===== config.mk =====
export PLATFORM = ihp-sg13g2
export DESIGN_NAME = muldiv_unit
export DESIGN_NICKNAME = d
export VERILOG_FILES = /design/src/rtl/muldiv_unit.sv
export SDC_FILE = /design/constraint.sdc
export NUM_CORES = 2
export LEC_CHECK = 0
export BUFFER_PORTS_ARGS = -buffer_cell sg13g2_buf_2
export CAP_MARGIN = 20
export CELL_PAD_IN_SITES_DETAIL_PLACEMENT = 2
export CELL_PAD_IN_SITES_GLOBAL_PLACEMENT = 2
export CORE_ASPECT_RATIO = 2
export CORE_UTILIZATION = 40
export DETAILED_ROUTE_END_ITERATION = 12
export GPL_TIMING_DRIVEN = 0
export PLACE_DENSITY_LB_ADDON = 0.1
export SLEW_MARGIN = 20
export SYNTH_ARGS = -nofsm -noshare
export SYNTH_HDL_FRONTEND = slang
export SYNTH_SLANG_ARGS = --single-unit
export TNS_END_PERCENT = 20

===== constraint.sdc =====
create_clock -name clk -period 3.6 [get_ports clk]
set_input_delay 0.18 -clock clk [delete_from_list [all_inputs] [get_ports clk]]
set_output_delay 0.18 -clock clk [all_outputs]
set_load 0.01 [all_outputs]

===== src/rtl/muldiv_unit.sv =====
// Iterative RV32M/RV64M multiply/divide unit: radix-2^MUL_BITS shift-add multiplier
// and restoring divider sharing one 2*XLEN accumulator, with an optional leading-zero skip.
module muldiv_unit #(
    parameter int XLEN          = 32,
    parameter int MUL_BITS      = 2,
    parameter int DIV_EARLY_OUT = 1
) (
    input  logic            clk,
    input  logic            rst,
    input  logic            enable,
    input  logic            clear,
    input  logic [2:0]      op,
    input  logic [XLEN-1:0] rdata1,
    input  logic [XLEN-1:0] rdata2,
    output logic            ready,
    output logic [XLEN-1:0] result,
    output logic            busy
);

    localparam int CW = $clog2(XLEN) + 1;
    localparam int PW = XLEN + MUL_BITS;
    localparam int W2 = 2 * XLEN;
    localparam logic [CW-1:0]   MUL_ITERS = CW'(XLEN / MUL_BITS);
    localparam logic [CW-1:0]   DIV_ITERS = CW'(XLEN);
    localparam logic [XLEN-1:0] MIN_NEG   = {1'b1, {(XLEN-1){1'b0}}};

    typedef enum logic [1:0] {S_IDLE, S_MUL, S_DIV, S_DONE} state_t;

    state_t          state_q, state_d;
    logic [2:0]      op_q, op_d;
    logic            neg_q, neg_d;
    logic            norm_q, norm_d;
    logic [CW-1:0]   cnt_q, cnt_d;
    logic [XLEN-1:0] opb_q, opb_d;
    logic [W2-1:0]   acc_q, acc_d;
    logic [XLEN-1:0] result_q, result_d;

    logic            sa, sb;
    logic [XLEN-1:0] abs_a, abs_b;
    logic [PW-1:0]   pp, sum;
    logic [XLEN:0]   shifted, diff;
    logic [CW-1:0]   lz;

    function automatic logic [XLEN-1:0] neg_if(input logic [XLEN-1:0] v, input logic neg);
        return neg ? -v : v;
    endfunction

    function automatic logic [CW-1:0] clz(input logic [XLEN-1:0] v);
        logic [CW-1:0] n;
        n = CW'(XLEN);
        for (int i = 0; i < XLEN; i++)
            if (v[i]) n = CW'(XLEN - 1 - i);
        return n;
    endfunction

    // Sign is applied to the full-width product so the upper half of a negative product is exact.
    function automatic logic [XLEN-1:0] fold_result(input logic [W2-1:0] acc, input logic [2:0] f,
                                                    input logic neg);
        logic [W2-1:0]   prod;
        logic [XLEN-1:0] part;
        prod = neg ? -acc : acc;
        if (!f[2]) begin
            part = (f[1:0] == 2'd0) ? prod[XLEN-1:0] : prod[W2-1:XLEN];
        end else begin
            part = f[1] ? acc[W2-1:XLEN] : acc[XLEN-1:0];
            part = neg_if(part, neg);
        end
        return part;
    endfunction

    always_comb begin
        state_d  = state_q;
        op_d     = op_q;
        neg_d    = neg_q;
        norm_d   = norm_q;
        cnt_d    = cnt_q;
        opb_d    = opb_q;
        acc_d    = acc_q;
        result_d = result_q;

        sa      = rdata1[XLEN-1] & (op inside {3'd0, 3'd1, 3'd2, 3'd4, 3'd6});
        sb      = rdata2[XLEN-1] & (op inside {3'd0, 3'd1, 3'd4, 3'd6});
        abs_a   = neg_if(rdata1, sa);
        abs_b   = neg_if(rdata2, sb);
        pp      = PW'(opb_q) * PW'(acc_q[MUL_BITS-1:0]);
        sum     = PW'(acc_q[W2-1:XLEN]) + pp;
        shifted = acc_q[W2-1:XLEN-1];
        diff    = shifted - {1'b0, opb_q};
        lz      = clz(acc_q[XLEN-1:0]);

        case (state_q)
            S_IDLE: begin
                if (enable && !clear) begin
                    op_d = op;
                    if (!op[2]) begin
                        neg_d   = sa ^ sb;
                        opb_d   = abs_a;
                        acc_d   = {{XLEN{1'b0}}, abs_b};
                        cnt_d   = MUL_ITERS;
                        state_d = S_MUL;
                    end else if (rdata2 == '0) begin
                        result_d = op[1] ? rdata1 : '1;
                        state_d  = S_DONE;
                    end else if (!op[0] && rdata1 == MIN_NEG && rdata2 == '1) begin
                        result_d = op[1] ? '0 : rdata1;
                        state_d  = S_DONE;
                    end else begin
                        neg_d   = op[1] ? sa : (sa ^ sb);
                        opb_d   = abs_b;
                        acc_d   = {{XLEN{1'b0}}, abs_a};
                        cnt_d   = DIV_ITERS;
                        norm_d  = (DIV_EARLY_OUT != 0);
                        state_d = S_DIV;
                    end
                end
            end
            S_MUL: begin
                acc_d = {sum, acc_q[XLEN-1:MUL_BITS]};
                cnt_d = cnt_q - CW'(1);
                if (cnt_q == CW'(1)) begin
                    result_d = fold_result(acc_d, op_q, neg_q);
                    state_d  = S_DONE;
                end
            end
            S_DIV: begin
                if (norm_q) begin
                    // One-cycle skip of the dividend's leading zeros; those quotient bits are all 0.
                    norm_d = 1'b0;
                    acc_d  = {acc_q[W2-1:XLEN], acc_q[XLEN-1:0] << lz};
                    cnt_d  = DIV_ITERS - lz;
                    if (lz == DIV_ITERS) begin
                        result_d = fold_result(acc_d, op_q, neg_q);
                        state_d  = S_DONE;
                    end
                end else begin
                    if (!diff[XLEN])
                        acc_d = {diff[XLEN-1:0], acc_q[XLEN-2:0], 1'b1};
                    else
                        acc_d = {shifted[XLEN-1:0], acc_q[XLEN-2:0], 1'b0};
                    cnt_d = cnt_q - CW'(1);
                    if (cnt_q == CW'(1)) begin
                        result_d = fold_result(acc_d, op_q, neg_q);
                        state_d  = S_DONE;
                    end
                end
            end
            S_DONE: state_d = S_IDLE;
            default: state_d = S_IDLE;
        endcase

        if (clear) state_d = S_IDLE;
    end

    always_ff @(posedge clk or negedge rst) begin
        if (!rst) begin
            state_q  <= S_IDLE;
            op_q     <= '0;
            neg_q    <= 1'b0;
            norm_q   <= 1'b0;
            cnt_q    <= '0;
            opb_q    <= '0;
            acc_q    <= '0;
            result_q <= '0;
        end else begin
            state_q  <= state_d;
            op_q     <= op_d;
            neg_q    <= neg_d;
            norm_q   <= norm_d;
            cnt_q    <= cnt_d;
            opb_q    <= opb_d;
            acc_q    <= acc_d;
            result_q <= result_d;
        end
    end

    assign ready  = (state_q == S_DONE) && !clear;
    assign busy   = (state_q != S_IDLE);
    assign result = result_q;

endmodule


===== ihp-sg13g2_excerpts/config.mk =====
# From ihp-sg13g2/config.mk (excerpt)
# A value set with ?= is a default, which the design's own settings replace.
export DONT_USE_CELLS += \
sg13g2_lgcp_1 \
sg13g2_sighold \
sg13g2_slgcp_1 \
sg13g2_dfrbp_2
export CORE_MARGIN ?= 17.5
export PLACE_DENSITY ?= 0.65
export MIN_ROUTING_LAYER    ?= Metal2
export MAX_ROUTING_LAYER    ?= Metal5

===== ihp-sg13g2_excerpts/tech.lef =====
# From ihp-sg13g2/lef/sg13g2_tech.lef (excerpt)
LAYER Metal1
  TYPE ROUTING ;
  DIRECTION HORIZONTAL ;
  PITCH 0.42 ;
  WIDTH 0.16 ;
END Metal1
LAYER Metal2
  TYPE ROUTING ;
  DIRECTION VERTICAL ;
  PITCH 0.48 ;
  WIDTH 0.20 ;
END Metal2
LAYER Metal3
  TYPE ROUTING ;
  DIRECTION HORIZONTAL ;
  PITCH 0.42 ;
  WIDTH 0.20 ;
END Metal3
LAYER Metal4
  TYPE ROUTING ;
  DIRECTION VERTICAL ;
  PITCH 0.48 ;
  WIDTH 0.20 ;
END Metal4
LAYER Metal5
  TYPE ROUTING ;
  DIRECTION HORIZONTAL ;
  PITCH 0.42 ;
  WIDTH 0.20 ;
END Metal5
# From ihp-sg13g2/lef/sg13g2_stdcell.lef (excerpt)
SITE CoreSite
  CLASS CORE ;
  SIZE 0.48 BY 3.78 ;
END CoreSite

===== ihp-sg13g2_excerpts/setRC.tcl =====
# From ihp-sg13g2/setRC.tcl (excerpt)
# kohm/um and pF/um, for estimates until the routed wires are extracted.
set_layer_rc -layer Metal2 -resistance 2.53519E-03 -capacitance 1.69121E-04
set_layer_rc -layer Metal3 -resistance 1.54329E-03 -capacitance 1.82832E-04
set_layer_rc -layer Metal4 -resistance 6.31424E-04 -capacitance 1.66454E-04
set_layer_rc -layer Metal5 -resistance 6.84051E-04 -capacitance 8.57431E-05
set_wire_rc -signal -resistance 2.07259E-03 -capacitance 1.73072E-04
set_wire_rc -clock -resistance 2.48603E-03 -capacitance 1.44812E-04

===== ihp-sg13g2_excerpts/cells.lib =====
/* An excerpt, not the whole library; the values are those that the flow read. It holds, for a
   selection of cell families, the type with the most instances after synthesis. Some cells of the
   worst setup path after layout are included. Delay tables are given for some arcs of that path.
   Everything else is left out. */
/* ihp-sg13g2/lib/sg13g2_stdcell_typ_1p20V_25C.lib */
library (sg13g2_stdcell_typ_1p20V_25C) {
  delay_model : table_lookup;
  capacitive_load_unit (1,pf);
  leakage_power_unit : "1pW";
  time_unit : "1ns";
  voltage_unit : "1V";
  nom_temperature : 25;
  nom_voltage : 1.2;
  operating_conditions (sg13g2_stdcell_typ_1p20V_25C) {
    process : 1;
    temperature : 25;
    voltage : 1.2;
  }
  lu_table_template (TIMING_DELAY_7x7ds1) {
    variable_1 : input_net_transition;
    variable_2 : total_output_net_capacitance;
  }
  cell (sg13g2_buf_1) {
    area : 7.2576;
    pin (X) {
      direction : "output";
      function : "A";
      timing () {
        related_pin : "A";
        timing_sense : positive_unate;
        timing_type : combinational;
        cell_rise (TIMING_DELAY_7x7ds1) {
          index_1 ("0.0186, 0.0966, 0.174, 0.3294, 0.6408, 1.263, 2.5074");
          index_2 ("0.001, 0.0234, 0.039, 0.0648, 0.108, 0.18, 0.3");
          values ( \
            "0.0497009, 0.115315, 0.158891, 0.230819, 0.350969, 0.551218, 0.884669", \
            "0.0829743, 0.149228, 0.192875, 0.26469, 0.385024, 0.585176, 0.91895", \
            "0.103788, 0.170779, 0.214343, 0.286279, 0.406452, 0.606907, 0.940268", \
            "0.132908, 0.202704, 0.246186, 0.317797, 0.437829, 0.63809, 0.971759", \
            "0.172056, 0.249008, 0.292117, 0.363637, 0.483223, 0.683356, 1.01661", \
            "0.224761, 0.315172, 0.358203, 0.429152, 0.5489, 0.747993, 1.08054", \
            "0.295565, 0.406667, 0.45348, 0.525325, 0.64542, 0.845755, 1.1786" \
          );
        }
      }
    }
    pin (A) {
      direction : "input";
      capacitance : 0.00226339;
    }
  }
  cell (sg13g2_nand2_1) {
    area : 7.2576;
    cell_leakage_power : 81.2456;
    pin (Y) {
      direction : "output";
      function : "!(A*B)";
    }
    pin (A) {
      direction : "input";
      capacitance : 0.00288593;
    }
    pin (B) {
      direction : "input";
      capacitance : 0.00297812;
    }
  }
  cell (sg13g2_nor2_1) {
    area : 7.2576;
    cell_leakage_power : 82.9235;
    pin (Y) {
      direction : "output";
      function : "!(A+B)";
    }
    pin (A) {
      direction : "input";
      capacitance : 0.00304068;
    }
    pin (B) {
      direction : "input";
      capacitance : 0.00291906;
    }
  }
  cell (sg13g2_o21ai_1) {
    area : 9.072;
    cell_leakage_power : 126.64;
    pin (Y) {
      direction : "output";
      function : "!((A1+A2)*B1)";
      timing () {
        related_pin : "A2";
        timing_sense : negative_unate;
        timing_type : combinational;
        cell_fall (TIMING_DELAY_7x7ds1) {
          index_1 ("0.0186, 0.0966, 0.174, 0.3294, 0.6408, 1.263, 2.5074");
          index_2 ("0.001, 0.0234, 0.039, 0.0648, 0.108, 0.18, 0.3");
          values ( \
            "0.0393224, 0.133673, 0.19786, 0.304057, 0.481726, 0.777599, 1.27088", \
            "0.0625656, 0.168741, 0.233757, 0.340186, 0.518086, 0.81456, 1.30742", \
            "0.0752713, 0.197652, 0.26575, 0.373535, 0.551716, 0.848064, 1.34173", \
            "0.0903018, 0.244209, 0.320506, 0.435625, 0.617644, 0.914489, 1.40805", \
            "0.105905, 0.314431, 0.408094, 0.540585, 0.739224, 1.04678, 1.54334", \
            "0.119384, 0.412472, 0.536391, 0.703169, 0.938571, 1.28172, 1.80436", \
            "0.127418, 0.532428, 0.707497, 0.935265, 1.23622, 1.65535, 2.25106" \
          );
        }
      }
    }
    pin (A1) {
      direction : "input";
      capacitance : 0.00337155;
    }
    pin (A2) {
      direction : "input";
      capacitance : 0.0033406;
    }
    pin (B1) {
      direction : "input";
      capacitance : 0.00320963;
    }
  }
}

## Use of the excerpt's cells after synthesis

Cells by type:

| cell type | count | total area (um^2) |
|---|---|---|
| nand2_1 | 601 | 4,361.8 |
| o21ai_1 | 508 | 4,608.6 |
| nor2_1 | 498 | 3,614.3 |
| buf_1 | 462 | 3,353.0 |
| types not in the excerpt (34) | 2,791 | 37,716.2 |
| all cells | 4,860 | 53,653.9 |

## Cell delays on the worst setup path of the routed design

Extracted parasitics: loads include the wires, and delays are computed at the effective capacitance, not at the whole load.

| launch | value |
|---|---|
| path kind | flip-flop to flip-flop |
| launch clock arrival | 0.3271 ns |

Arcs:

| cell type | pins | edges | input wire delay (ns) | slew at the input (ns) | output load (pF) | arc delay (ns) | output arrival (ns) |
|---|---|---|---|---|---|---|---|
| dfrbpq_1 | CLK->Q | rise->rise | 0.0000 | 0.0337 | 0.0058 | 0.1775 | 0.5046 |
| buf_2 | A->X | rise->rise | 0.0001 | 0.0342 | 0.0368 | 0.1182 | 0.6228 |
| buf_1 | A->X | rise->rise | 0.0002 | 0.0840 | 0.0462 | 0.2060 | 0.8290 |
| buf_2 | A->X | rise->rise | 0.0008 | 0.1929 | 0.0753 | 0.2345 | 1.0644 |
| nor2_1 | A->Y | rise->fall | 0.0005 | 0.1600 | 0.0079 | 0.0909 | 1.1558 |
| o21ai_1 | B1->Y | fall->rise | 0.0001 | 0.0592 | 0.0161 | 0.0975 | 1.2534 |
| buf_8 | A->X | rise->rise | 0.0003 | 0.1907 | 0.0583 | 0.1440 | 1.3977 |
| buf_1 | A->X | rise->rise | 0.0048 | 0.0480 | 0.0133 | 0.0984 | 1.5010 |
| a21o_1 | A1->X | rise->rise | 0.0003 | 0.0628 | 0.0157 | 0.1474 | 1.6486 |
| nand3_1 | B->Y | rise->fall | 0.0003 | 0.0759 | 0.0459 | 0.3471 | 1.9960 |
| a221oi_1 | B1->Y | fall->rise | 0.0023 | 0.3892 | 0.0167 | 0.3463 | 2.3446 |
| buf_4 | A->X | rise->rise | 0.0004 | 0.2868 | 0.0438 | 0.2120 | 2.5570 |
| [... 4 more ...] | n/a | n/a | n/a | n/a | n/a | n/a | n/a |
| buf_1 | A->X | fall->fall | 0.0001 | 0.0323 | 0.0077 | 0.0750 | 3.0957 |
| buf_1 | A->X | fall->fall | 0.0001 | 0.0332 | 0.0046 | 0.0677 | 3.1635 |
| buf_1 | A->X | fall->fall | 0.0000 | 0.0244 | 0.0085 | 0.0735 | 3.2371 |
| buf_1 | A->X | fall->fall | 0.0001 | 0.0352 | 0.0067 | 0.0739 | 3.3111 |
| buf_1 | A->X | fall->fall | 0.0001 | 0.0304 | 0.0079 | 0.0747 | 3.3858 |
| nand2b_2 | A_N->Y | fall->fall | 0.0001 | 0.0336 | 0.0229 | 0.1409 | 3.5268 |
| o21ai_1 | A2->Y | fall->rise | 0.0006 | 0.1294 | 0.0084 | 0.1528 | 3.6802 |
| xor2_1 | B->X | rise->fall | 0.0001 | 0.1268 | 0.0210 | 0.1780 | 3.8584 |
| a21oi_1 | A2->Y | fall->rise | 0.0006 | 0.1532 | 0.0063 | 0.1300 | 3.9890 |
| o21ai_1 | A2->Y | rise->fall | 0.0001 | 0.1056 | 0.0118 | 0.1158 | 4.1048 |
| a221oi_1 | C1->Y | fall->rise | 0.0002 | 0.1347 | 0.0795 | 0.6813 | 4.7863 |
| a21oi_1 | A1->Y | rise->fall | 0.0084 | 1.0315 | 0.0032 | 0.2020 | 4.9967 |

| end of the path | value |
|---|---|
| data arrival time | 4.9968 ns |
| data required time | 3.7587 ns |
| setup slack | -1.2380 ns |

==> metrics.log <==
[metrics] max-slew violation count: 0
[metrics] remaining design rule violation count: 0
[metrics] number of antenna violations at the first check in global routing: 2
[metrics] area added between synthesis and finish: 27.50%
[metrics] share of the yosys chip area belonging to registers: 0.1287
[metrics] Synth area leader: sg13g2_dfrbpq_1
[metrics] average wire length per cell after detail routing: 68.98 um
[metrics] post-synth top area share: 0.1287
[metrics] flops & latches, synth: 141
[metrics] number of fillers in the final layout: 9170
[metrics] max frequency: 0.2067 GHz
[metrics] slew at the pin with the worst max-slew slack: 1.087 ns
[metrics] final worst slack: -1.238 ns
[metrics] number of cell rows: 136
[metrics] Worst Setup End Kind: flop
[metrics] Remaining Overflow, GRT: 0
[metrics] Reg area: 6916 sq um
[metrics] global placement routability congestion: 0.7328
[metrics] I/O pins: 105
[metrics] Cell Area, Placed: 56710 sq um
[metrics] vias: 52339
[metrics] CTS tree: done
[metrics] final setup TNS: -32.57 ns
[metrics] die outline area: 162600 sq um
[metrics] Port Buf Inserts: 53
[metrics] class of the most critical hold timing path: in2reg
[metrics] cell count after placement: 5267
[metrics] 1st-pass router iterations: 9
[metrics] vertical die dimension: 553.0 um
[metrics] detail-routed via count per cell: 8.993
[metrics] total area of multi-input combinational cells: 40790 sq um
[metrics] endpoint required time on the critical path: 3.76 ns
[metrics] highest net fanout along the worst path: 8
[metrics] starting utilization of the core area: 0.4034
[metrics] final period utilization: 1.344
[metrics] peak ir drop on the vdd network: 15.62 mV
[metrics] max-cap violation count: 0
[metrics] Total Power Consumption: 39.95 mW
[metrics] top cell family by delay on the critical path: compound AO/OA/AOI/OAI gates
[metrics] headroom to the max-slew limit: 0.5665
[metrics] RSZ-0062 raised after global routing: yes
[metrics] count of antenna-violating nets left after detailed routing: 0
[metrics] CP peak stage delay: 0.68 ns
[metrics] horizontal extent of the die: 294.0 um
[metrics] number of instances in the synthesized netlist: 4860
[metrics] proportion of layout cells with a drive suffix above 1: 0.1704
[metrics] clock transition at the registers of the reported paths: 0.03 ns
[metrics] Max Buffers Root-to-Sink: 3
[metrics] synthesized cell area: 53660 sq um
[metrics] Setup WS pre-CTS: -4.340 ns
[metrics] Worst Path Class, Setup: reg2reg
[metrics] well tap count: 0
[metrics] Hold Vio Cnt, Final: 0
[metrics] CP max stage cell: sg13g2_a221oi_1
[metrics] crit path buf inv count: 13
[metrics] number of nets in the synthesized netlist: 4931
[metrics] Placeable Area: 133000 sq um
[metrics] dominant synthesized flop cell: sg13g2_dfrbpq_1
[metrics] clock period minus final worst setup slack: 4.838 ns
[metrics] Mean Syn Cell Area: 11.04 sq um
[metrics] violated checks: fanout limit, setup timing
[metrics] clock buffers created by TritonCTS: 49
[metrics] distinct cell type count of the synthesized netlist: 38
[metrics] number of sinks driven by the clock tree: 141
[metrics] YS warnings: 1
[metrics] Critical Path Start Type: flop
[metrics] number of standard cells in the layout, taps in and fillers out: 5820
[metrics] run status: complete, but fails checks
[metrics] total number of nets in the final design: 5875
[metrics] total length of routed wires: 401.5 mm
[metrics] Most common cell on crit path: sg13g2_buf_1
[metrics] power per cell area: 584.0 nW/um^2
[metrics] first-pass GRT wire length: 476.6 mm
[metrics] overall track demand over capacity in global routing: 0.2886
[metrics] Post-DP HPWL: 289.4 mm
[metrics] cell types with the largest area share after synthesis: sg13g2_dfrbpq_1, sg13g2_xnor2_1, sg13g2_o21ai_1
[metrics] most instantiated library cell after synthesis: sg13g2_nand2_1
[metrics] max-fanout violation count: 3
[metrics] clock root buffer: sg13g2_buf_16
[metrics] insertion delay to the later sink of the worst-skew pair: 0.33 ns
[metrics] static leakage: 4375 nW
[metrics] Starting DRT DRC Count: 9487
[metrics] post-route standard cell area excluding fillers: 68410 sq um
[metrics] number of H-tree levels: 5
[metrics] leading cell types by count after synthesis: sg13g2_nand2_1, sg13g2_o21ai_1, sg13g2_nor2_1
[metrics] vias in the first global route: 43430
[metrics] maximum number of pins on one net before global-route repair: 17
[metrics] final number of setup-violating endpoints: 58
[metrics] largest clock skew in the final design: 0.01393 ns
[metrics] arrival time reported for the critical path endpoint: 5.00 ns
==> metal layers <==
layer | vias to the layer above | part of all wire | wire length [um] | global-route usage
Metal1 | 18543 | - | - | -
Metal2 | 25455 | 0.37 | 146600 | 0.6163
Metal3 | 6539 | 0.29 | 117400 | 0.3009
Metal4 | 1802 | 0.32 | 128900 | 0.2933
Metal5 | - | 0.021 | 8512 | 0.0008097
==> area by class of cell <==
class / instances / share of cell area
sequential: 141 / 0.1011
clock inverter: 13 / 0.001034
timing repair buffer: 930 / 0.1485
buffer: 662 / 0.1065
antenna: 5 / 0.0003978
inverter: 165 / 0.01379
clock buffer: 49 / 0.03249
multi-input combinational: 3855 / 0.5962
==> through the flow <==
stage	util	hold WS, ns
after CTS	0.4996	0.03110
after floorplan	-	0.2770
final	0.5144	0.1665
after global placement	0.4071	0.2725
after global routing	0.5142	0.1034
after detailed placement	0.4264	0.2796
==> cells in the final DEF (no fill, tap or decap), types with 127 or more instances in the layout <==
cell type | Yosys | final
sg13g2_dfrbpq_1 | 141 | 136
sg13g2_xor2_1 | 127 | 127
sg13g2_a22oi_1 | 137 | 137
sg13g2_buf_4 | 71 | 133
sg13g2_buf_1 | 462 | 920
sg13g2_inv_1 | 163 | 163
sg13g2_buf_8 | 24 | 143
sg13g2_nand2_1 | 601 | 569
sg13g2_nor2_1 | 498 | 461
sg13g2_o21ai_1 | 508 | 508
sg13g2_nand3_1 | 142 | 142
sg13g2_a21oi_1 | 431 | 372
sg13g2_xnor2_1 | 350 | 350
sg13g2_buf_2 | 142 | 342
==> power by group <==
part | internal (mW) | switching, mW
sequential | 3.01 | 0.246
combinational | 11.6 | 22.1
clock | 1.99 | 0.984
==> timing repair <==
item,in CTS,in global routing
gates resized for setup,736,199
setup buffers,416,150
pin swaps,250,173
hold buffers,3,0
hold endpoints to repair,3,0
endpoints found under the setup margin,133,110
==> worst min-delay path, stage by stage <==
cell and delay [ns]:
sg13g2_buf_1 0.09, sg13g2_nand2_1 0.05, sg13g2_a21oi_1 0.06, sg13g2_and2_1 0.07
==> worst paths after layout <==
kind / from / slack (ns) / cells past startpoint / to
setup / recovery: acc_q[7] / -1.24 / 27 / result[9]
hold / removal: enable / 0.17 / 4 / state_q[1]
setup reg to reg: acc_q[7] / -1.24 / 27 / result[9]
hold reg to reg: result[8] / 0.28 / 2 / result[8]
max in group asynchronous: rst / 1.83 / 6 / acc_q[34]
min in group asynchronous: rst / 0.78 / 3 / acc_q[25]
==> cell families after synthesis <==
group	count (synthesis)	share of synthesized area
simple gates	1968	0.3157
compound gates	1280	0.2391
buf+inv	864	0.1331
xor+xnor	477	0.1290
flops	141	0.1287
mux	130	0.05438
==> sequential cells by signal, summed over array words and instances, names as in the netlist <==
| register | count |
|---|---|
| norm_q | 1 |
| acc_q | 64 |
| state_q | 2 |
| cnt_q | 6 |
| op_q | 3 |
| neg_q | 1 |
| opb_q | 32 |
| result | 32 |
(Power assumes the default switching activity.)
